$ cat src/rtl/fetch_ctrl.sv
// ============================================================================
//  Module      : fetch_ctrl
//  Description : Program-counter owner and instruction-fetch sequencer with
//                decode handshake and branch/jump/jr redirect handling.
//  Revision    : 1.0 - initial release
// ============================================================================
`default_nettype none

module fetch_ctrl #(
    parameter logic [31:0] RESET_PC = 32'h0000_3000
) (
    input  logic        clk,
    input  logic        rstn,
    output logic        imem_req,
    output logic [31:0] imem_addr,
    input  logic        imem_ack,
    input  logic [31:0] imem_rdata,
    output logic        inst_valid,
    output logic [31:0] inst,
    output logic [31:0] inst_pc,
    input  logic        inst_ready,
    input  logic        br_valid,
    input  logic [1:0]  br_sel,
    input  logic        br_taken,
    input  logic [31:0] br_pc,
    input  logic [25:0] br_imm,
    input  logic [31:0] br_reg,
    output logic        misalign
);

    typedef enum logic [1:0] {
        S_REQ   = 2'd0,
        S_HOLD  = 2'd1,
        S_DRAIN = 2'd2
    } state_t;

    state_t      state_q, state_d;
    logic [31:0] pc_q, pc_d;
    logic [31:0] addr_q, addr_d;
    logic        req_q, req_d;
    logic [31:0] inst_q, inst_d;
    logic [31:0] inst_pc_q, inst_pc_d;
    logic        valid_q, valid_d;
    logic        misalign_q, misalign_d;

    logic        redirect;
    logic [31:0] br_pc_plus4;
    logic [31:0] br_offset;
    logic [31:0] target;

    always_comb begin
        br_pc_plus4 = br_pc + 32'd4;
        br_offset   = {{14{br_imm[15]}}, br_imm[15:0], 2'b00};
        redirect    = br_valid && (br_sel != 2'b00);
        case (br_sel)
            2'b01:   target = br_taken ? (br_pc_plus4 + br_offset) : br_pc_plus4;
            2'b10:   target = {br_pc_plus4[31:28], br_imm, 2'b00};
            2'b11:   target = {br_reg[31:2], 2'b00};
            default: target = br_pc_plus4;
        endcase
    end

    always_comb begin
        state_d    = state_q;
        pc_d       = pc_q;
        inst_d     = inst_q;
        inst_pc_d  = inst_pc_q;
        valid_d    = valid_q;
        misalign_d = redirect && (br_sel == 2'b11) && (br_reg[1:0] != 2'b00);

        case (state_q)
            S_REQ: begin
                if (redirect) begin
                    // An issued request cannot be withdrawn; drain it unless it completes now.
                    pc_d    = target;
                    valid_d = 1'b0;
                    state_d = (req_q && !imem_ack) ? S_DRAIN : S_REQ;
                end else if (req_q && imem_ack) begin
                    inst_d    = imem_rdata;
                    inst_pc_d = pc_q;
                    valid_d   = 1'b1;
                    state_d   = S_HOLD;
                end
            end
            S_HOLD: begin
                if (redirect) begin
                    pc_d    = target;
                    valid_d = 1'b0;
                    state_d = S_REQ;
                end else if (inst_ready) begin
                    pc_d    = pc_q + 32'd4;
                    valid_d = 1'b0;
                    state_d = S_REQ;
                end
            end
            S_DRAIN: begin
                if (redirect) begin
                    pc_d    = target;
                    valid_d = 1'b0;
                end
                if (imem_ack) begin
                    state_d = S_REQ;
                end
            end
            default: state_d = S_REQ;
        endcase

        // The address only follows the PC when a fresh request is about to be issued.
        addr_d = (state_d == S_REQ) ? pc_d : addr_q;
        req_d  = (state_d != S_HOLD);
    end

    always_ff @(posedge clk or negedge rstn) begin
        if (!rstn) begin
            state_q    <= S_REQ;
            pc_q       <= RESET_PC;
            addr_q     <= RESET_PC;
            req_q      <= 1'b0;
            inst_q     <= 32'd0;
            inst_pc_q  <= 32'd0;
            valid_q    <= 1'b0;
            misalign_q <= 1'b0;
        end else begin
            state_q    <= state_d;
            pc_q       <= pc_d;
            addr_q     <= addr_d;
            req_q      <= req_d;
            inst_q     <= inst_d;
            inst_pc_q  <= inst_pc_d;
            valid_q    <= valid_d;
            misalign_q <= misalign_d;
        end
    end

    assign imem_req   = req_q;
    assign imem_addr  = addr_q;
    assign inst_valid = valid_q;
    assign inst       = inst_q;
    assign inst_pc    = inst_pc_q;
    assign misalign   = misalign_q;

endmodule

`default_nettype wire

$ cat config.mk
export PLATFORM = ihp-sg13g2
export DESIGN_NAME = fetch_ctrl
export DESIGN_NICKNAME = d
export VERILOG_FILES = /design/src/rtl/fetch_ctrl.sv
export SDC_FILE = /design/constraint.sdc
export NUM_CORES = 1
export LEC_CHECK = 0
export BUFFER_PORTS_ARGS = -buffer_cell sg13g2_buf_4
export CORE_MARGIN = 25
export CORE_UTILIZATION = 45
export DETAILED_ROUTE_END_ITERATION = 10
export PLACE_DENSITY = 0.79
export SLEW_MARGIN = 20
export SYNTH_ARGS = -nofsm -noshare
export SYNTH_HDL_FRONTEND = slang
export SYNTH_SLANG_ARGS = --single-unit
$ cat constraint.sdc
create_clock -name clk -period 3.95 [get_ports clk]
set_input_delay 1.185 -clock clk [delete_from_list [all_inputs] [get_ports clk]]
set_output_delay 1.185 -clock clk [all_outputs]
set_load 0.005 [all_outputs]
# Word level (Yosys, flattened, before mapping)
# Index checks and enable logic that the tools add are counted.
dict set report op_classes {
  n_reduce_logical 14
  mux 19
  eq_ne 9
  n_bitwise 1
  addsub 3
}
# operator n
set op_table {}
lappend op_table {{32-bit 2-to-1 mux} 4}
lappend op_table {{32-bit case mux with 3 select lines} 1}
lappend op_table {{32-bit by 3-bit adder with 32-bit output, second input constant} 2}
lappend op_table {{32-bit case mux with 2 select lines} 1}
lappend op_table {{32-bit adder} 1}
lappend op_table {{2-bit 2-to-1 mux} 6}
lappend op_table {{2-bit == test, second input constant} 3}
lappend op_table {{3-bit != test, second input constant} 2}
lappend op_table {{2-bit case mux with 3 select lines} 1}
lappend op_table {{1-bit logical AND} 5}
lappend op_table {{1-bit 2-to-1 mux} 5}
lappend op_table {{2-bit by 1-bit == test with 1-bit output, second input constant} 2}
lappend op_table {{2-bit logical NOT} 2}
lappend op_table {{4-bit AND reduction} 1}
lappend op_table {{2-bit nonzero test} 2}
lappend op_table {{1-bit case mux with 3 select lines} 1}
lappend op_table {{3-bit AND reduction} 1}
lappend op_table {{3-bit nonzero test} 1}
lappend op_table {{2-bit by 1-bit != test with 1-bit output, second input constant} 1}
lappend op_table {{2-bit != test, second input constant} 1}
lappend op_table {{2-bit OR reduction} 1}
lappend op_table {{1-bit logical NOT} 1}
lappend op_table {{1-bit inverter} 1}
dict set report totals {
  wordCells 54
  out_inout_bits 99
  inputBits 130
  register_bits 133
}

# Logic depth before layout (Yosys ltp)
# Gate-level depths: netlist of run 1.
dict set report logic_depth {
  ltp_word 6
  mapped_depth 16
  depth_no_buf 11
}

# Least setup slack after synthesis of run 1
# No wires, ideal clock.
dict set report synth_timing {
  path_type {input -> register}
  from {in br_pc[4]}
  to {reg pc_q[20]}
  arrival_time_ps 3021
  n_path_buf 4
  required_ps 3823
  setup_slack_ps 803
  setup_ps 127
  cell_stages 15
  path_cell_list {buf_16 -> nand3_1 -> buf_4 -> buf_16 -> nor4_2 -> xor2_1 -> and2_2 -> nor2_2 -> a221oi_1 -> buf_8 -> a21o_2 -> o21ai_1 -> a221oi_1 -> xnor2_1 -> o21ai_1}
}
dict set report synth_via {
  elab_chain_cells 6
  word_cells_on_any_way 7
  classes_between {add/sub (2); mux (5)}
}
# element line_no
set synth_lines {}
lappend synth_lines {{start: declaration} 25} ;# input logic [31:0] br_pc,
lappend synth_lines {{32-bit by 3-bit adder with 32-bit output *} 52} ;# br_pc_plus4 = br_pc + 32'd4;
lappend synth_lines {{32-bit adder} 56} ;# 2'b01: target = br_taken ? (br_pc_plus4 + br_offset) : br_pc_plus4;
lappend synth_lines {{32-bit 2-to-1 mux} 56}
lappend synth_lines {{32-bit case mux with 3 select lines *} 55} ;# case (br_sel)
lappend synth_lines {{32-bit 2-to-1 mux, on equally long branches} {86, 73, 97}}
lappend synth_lines {{32-bit case mux with 2 select lines *} 71} ;# case (state_q)
lappend synth_lines {{via pc_d[20]} 38} ;# logic [31:0] pc_q, pc_d;
lappend synth_lines {{end signal: assignment} 125} ;# pc_q <= pc_d;
lappend synth_lines {{end: declaration} 38}
# The timed path passes the listed nets; every way through them passes the cells marked *.
# A chain may end at the register's enable or synchronous reset.

# Final worst setup path of run 1
dict set report layout_timing {
  from {in br_pc[8]}
  to {reg pc_q[26]}
}
# The elaborated chain is that of the path after synthesis.

==> impl_metrics.py, run 1 <==
metrics = {
    "outcome": {
        "status": "finished with violations",
        "violations": "max-fanout violations",
    },
    "power_and_ir_drop": {
        "p_seq_frac": 0.462,
        "p_comb_frac": 0.254,
        "irDropWorstVdd_uv": 7990,
        "power_leakage_nw": 1300,
        "fin_total_pwr_mw": 5.94,
        "intPower_mw": 4.54,
        "swShare": 0.236,
        "switchingPower_mw": 1.40,
        "power.density_nw_per_um2": 251,
        "pwr-share-clk": 0.284,
    },
    "sta": {
        "min_period_over_period": 0.863,
        "finalSetupTns_ns": 0,
        "min_period_ns": 3.41,
        "tightest_slew_ns": 0.472,
        "max_freq_mhz": 293,
        "finClkSkew_ns": 0.00765,
        "hold_violations": 0,
        "drv_slew": 0,
        "rsz0062_at_grt": "false",
        "finalSetupViolations": 0,
        "slew_headroom": 0.812,
        "setup_slack_ns": 0.541,
        "drv_fanout": 1,
    },
    "global_route": {
        "antenna_found_initial": 0,
        "grt_overflow": 0,
        "grt_pass1_wl_um": 76900,
        "grt_usage": 0.102,
        "grt_pass1_vias": 10800,
        "grt_max_degree": 17,
    },
    "floorplan": {
        "io_pins": 229,
        "core_um2": 41800,
        "fp.dieH_um": 256,
        "rows": 54,
        "die_area_um2": 65400,
        "taps": 0,
        "die_x_um": 256,
        "initial_core_util": 0.455,
    },
    "finish": {
        "diodes": 0,
        "drive_above_1_share": 0.180,
        "final_cells": 1638,
        "area_growth_pct": 24.3,
        "nets": 1765,
        "final_util": 0.566,
    },
    "clock_network": {
        "clockBufferDepth": 3,
        "htreeDepth": 5,
        "path_clk_slew_ns": 0.02,
        "cts_setup_buffers": 0,
        "cts_tree": "done",
        "numCtsBuffers": 49,
        "cts_hold_buffers": 0,
        "cts.sinks": 133,
        "clock_latency_ns": 0.37,
        "cts_resized": 0,
        "root_buffer": "buf_8",
    },
    "yosys": {
        "synth_seq_cells": 133,
        "synth_top_area_share": 0.342,
        "ys_warn_count": 1,
        "syn_avg_cell_area_um2": 14.2,
        "synth.most_common_cell": "dfrbpq_1",
        "yosys-top-cells-area": "dfrbpq_1 (34%), mux2_1 (9.5%), o21ai_1 (6.2%)",
        "ys.flop_type": "dfrbpq_1",
        "syn-num-nets": 1475,
        "yosysSeqAreaShare": 0.342,
        "ys_types": 38,
        "syn_area_um2": 19000,
        "yosysTopAreaCell": "dfrbpq_1",
        "yosys-top-cells-count": "dfrbpq_1 (133), o21ai_1 (131), nand2_1 (116)",
        "syn_inst": 1345,
    },
    "placement": {
        "dp.cells": 1584,
        "dpl_worst_slack_ns": 0.294,
        "globalplace.congestion": 0.599,
        "io_buffers": 228,
        "hpwl_um": 43200,
    },
    "critical_path": {
        "critPathCaptureType": "flip-flop",
        "crit_fanout": 8,
        "worstPathCellList": "buf_4, buf_1, nand4_1, nor2_2, o21ai_1, o21ai_1, a221oi_1, a221oi_1, a22oi_1, nor4_1, nor2_1, and3_1, or3_1",
        "slowest_stage": "a221oi_1",
        "crit_type": "in -> reg",
        "arrival_ns": 3.65,
        "start_kind": "input pin",
        "cpPeakStageDelay_ns": 0.42,
        "crit_family": "compound AO/OA/AOI/OAI gates",
        "critPathBufInv": 2,
        "required_ns": 4.19,
    },
    "detailed_routing": {
        "vias_per_cell": 6.80,
        "drcViolationCount": 0,
        "dr.pass1.iters": 5,
        "ant_nets": 0,
        "drtIter0Drc": 924,
        "wire_per_inst_um": 31.8,
        "num_vias": 11100,
        "wl_um": 52100,
    },
    "flow_run": {
        "cap_violations": 0,
    },
    "hold_path": {
        "hold_path_class": "reg -> reg",
    },
}
## layout make-up
cell class,instances,area (µm²)
fill,2290,18200
multi-input combinational,1026,11000
sequential,133,6520
timing repair buffer,367,4320
clock buffer,49,1500
inverter,58,316
clock inverter,5,27.2
## worst min-delay path, stage by stage, from the launching register on
cell and delay [ns]:
dfrbpq_1 0.18, nand2_1 0.04, o21ai_1 0.04
## cells by family after synthesis
kind of cell / synth area share
AO/OA/AOI/OAI: 0.179
XOR/XNOR: 0.0419
buffers and inverters: 0.0811
flip-flops: 0.342
multiplexers: 0.0973
AND/OR/NAND/NOR: 0.259
## state kept, by name, summed over array words and instances, names as in the netlist
name,flops
misalign,1
imem_req,1
inst,32
inst_valid,1
pc_q,32
inst_pc,32
imem_addr,32
state_q,2
## metrics by stage
| stage | cell area (µm²) | hold WS (ns) |
|---|---|---|
| global route | 23700 | 0.318 |
| CTS | 23700 | 0.295 |
| detailed placement | 22100 | 0.287 |
| floorplan | 19000 | 0.270 |
| finish | 23700 | 0.289 |
| global placement | 22100 | 0.278 |
## cell usage in the layout, fill, tap and decap left out, types with 28 or more instances in the layout
cell,n
dfrbpq_1,133
nand2_1,116
inv_1,63
nor3_1,48
xnor2_1,42
a21oi_1,90
a221oi_1,42
mux2_1,100
nand2b_1,28
buf_4,228
o21ai_1,131
nand3_1,62
nor2_1,113
buf_1,138
nand4_1,29
buf_8,33
a22oi_1,39
## power groups by stage
| stage | logic, mW | clock network (mW) | registers (mW) |
|---|---|---|---|
| floorplan | 0.727 | 0 | 2.65 |
| finish | 1.51 | 1.69 | 2.75 |
| detailed placement | 1.50 | 0 | 2.75 |
| global route | 1.64 | 1.76 | 2.79 |
| global placement | 1.48 | 0 | 2.74 |
| CTS | 1.52 | 1.70 | 2.75 |
## worst paths after layout
path                               from            end  slack, ns  cells past startpoint
max                            br_pc[8]       pc_q[26]       0.54                     13
min                        imem_addr[6]   imem_addr[6]       0.29                      2
max reg2reg                    pc_q[11]  imem_addr[31]       1.50                     11
min reg2reg                imem_addr[6]   imem_addr[6]       0.29                      2
max in group asynchronous          rstn    inst_pc[24]       2.05                      5
min in group asynchronous          rstn       inst[15]       1.04                      1
## metal layers
layer | GRT usage | wire length (µm) | up-vias
Metal1 | - | - | 5464
Metal2 | 0.245 | 24800 | 5209
Metal5 | 0 | 9 | -
Metal3 | 0.166 | 24100 | 463
Metal4 | 0.00545 | 3140 | 4
No activity file was read; power rests on OpenSTA's default activity.
==> run 2, diff against run 1 <==
REMOVE_ABC_BUFFERS = 1   (was unset)
==> impl_metrics.py, run 2 (synthesis results as in run 1) <==
metrics = {
    "finish": {
        "area_growth_pct": 24.7,
        "final_util": 0.568,
        "drive_above_1_share": 0.183,
        "mostFrequentLayoutCells": "buf_4 (228), buf_1 (142), dfrbpq_1 (133), o21ai_1 (131), nand2_1 (116)",
        "final_common_cell": "buf_4",
        "nets": 1775,
        "diodes": 0,
        "final_area_um2": 23800,
    },
    "detailed_routing": {
        "metal4_length_um": 3410,
        "drtIter0Drc": 912,
        "dr_wl_metal3_um": 22500,
        "vias_per_cell": 6.86,
        "drcViolationCount": 0,
        "top_layer": "Metal5",
        "num_vias": 11300,
        "wl_um": 52000,
        "dr.pass1.iters": 5,
        "wl_metal2_um": 26000,
        "wire_per_inst_um": 31.6,
        "ant_nets": 0,
    },
    "power_and_ir_drop": {
        "irDropWorstVdd_uv": 3960,
        "fin_total_pwr_mw": 5.93,
        "power.density_nw_per_um2": 250,
        "power_leakage_nw": 1300,
    },
    "sta": {
        "finClkSkew_ns": 0.0101,
        "min_period_over_period": 0.879,
        "slew_headroom": 0.821,
        "finalSetupTns_ns": 0,
        "drv_slew": 0,
        "setup_slack_ns": 0.478,
        "drv_fanout": 1,
        "hold_violations": 0,
        "max_freq_mhz": 288,
        "rsz0062_at_grt": "false",
        "finalSetupViolations": 0,
        "min_period_ns": 3.47,
        "tightest_slew_ns": 0.448,
    },
    "clock_network": {
        "cts.sinks": 133,
        "cts_setup_buffers": 0,
        "root_buffer": "buf_8",
        "htreeDepth": 5,
        "clock_latency_ns": 0.37,
        "cts_tree": "done",
        "path_clk_slew_ns": 0.02,
        "clockBufferDepth": 3,
        "cts_resized": 0,
        "numCtsBuffers": 49,
        "cts_hold_buffers": 0,
    },
    "critical_path": {
        "crit_type": "in -> reg",
        "cpMostUsedCell": "buf_1",
        "cpPeakStageDelay_ns": 0.33,
        "crit_family": "simple AND/OR/NAND/NOR gates",
        "critPathCaptureType": "flip-flop",
        "worstPathCellList": "buf_4, buf_1, and3_1, buf_1, nand4_1, xnor2_1, or2_1, a221oi_1, o21ai_1, buf_1, nand3_1, and4_1, nor4_1, o21ai_1, mux2_1",
        "arrival_ns": 3.71,
        "r2r_slack_ns": 1.63,
        "crit_fanout": 8,
        "required_ns": 4.19,
        "slowest_stage": "nand4_1",
        "start_kind": "input pin",
        "critPathBufInv": 4,
    },
    "floorplan": {
        "io_pins": 229,
        "fp.dieH_um": 256,
        "die_area_um2": 65400,
        "rows": 54,
        "core_um2": 41800,
        "initial_core_util": 0.455,
        "taps": 0,
        "die_x_um": 256,
    },
    "placement": {
        "globalplace.congestion": 0.583,
        "io_buffers": 228,
        "place_area_um2": 22200,
        "dpl_worst_slack_ns": 0.191,
        "hpwl_um": 43300,
    },
    "outcome": {
        "status": "finished with violations",
        "violations": "max-fanout violations",
    },
    "global_route": {
        "grt_usage": 0.103,
        "grt_overflow": 0,
        "antenna_found_initial": 0,
        "grt_pass1_wl_um": 78600,
        "grt_max_degree": 17,
        "grt_pass1_vias": 11000,
    },
    "flow_run": {
        "cap_violations": 0,
    },
    "hold_path": {
        "hold_path_class": "reg -> reg",
    },
}
-- run 2: worst paths after layout --
check / from / endpoint / cells past startpoint
worst max-delay path: br_pc[4] / imem_addr[21] / 15
worst min-delay path: imem_addr[28] / imem_addr[28] / 2
worst max register to register: pc_q[10] / imem_addr[31] / 11
worst min register to register: imem_addr[28] / imem_addr[28] / 2
max in group asynchronous: rstn / pc_q[22] / 5
min in group asynchronous: rstn / pc_q[27] / 1
-- run 2: final cells by class --
type / instances / area, µm²
fillers: 2304 / 18100
multi-input cells: 1026 / 11000
flip-flops and latches: 133 / 6520
repair buffers: 377 / 4400
clock buffers: 49 / 1500
inverters: 58 / 316
clock inverters: 5 / 27.2
-- run 2: tightest hold or removal path: stages, from the launching register on --
cell and delay, ns:
dfrbpq_1 0.19, nand2_1 0.04, o21ai_1 0.04
-- run 2: report_power, final --
part / total, mW / internal [mW] / switching [mW]
Sequential: 2.74 / 2.50 / 0.244
Clock: 1.69 / 1.20 / 0.483
Combinational: 1.51 / 0.848 / 0.658
Total: 5.93 / 4.55 / 1.38
-- run 2: layer usage --
metal   track usage  up-vias
Metal4      0.00485       12
Metal3        0.157      542
Metal5            0        -
Metal1            -     5501
Metal2        0.262     5247
-- run 2: metrics by stage --
stage	instances	hold slack, ns
final	1648	0.305
after global routing	1648	0.312
after CTS	1648	0.308
after detailed placement	1594	0.289
after global placement	1594	0.276
after floorplan	1217	0.270
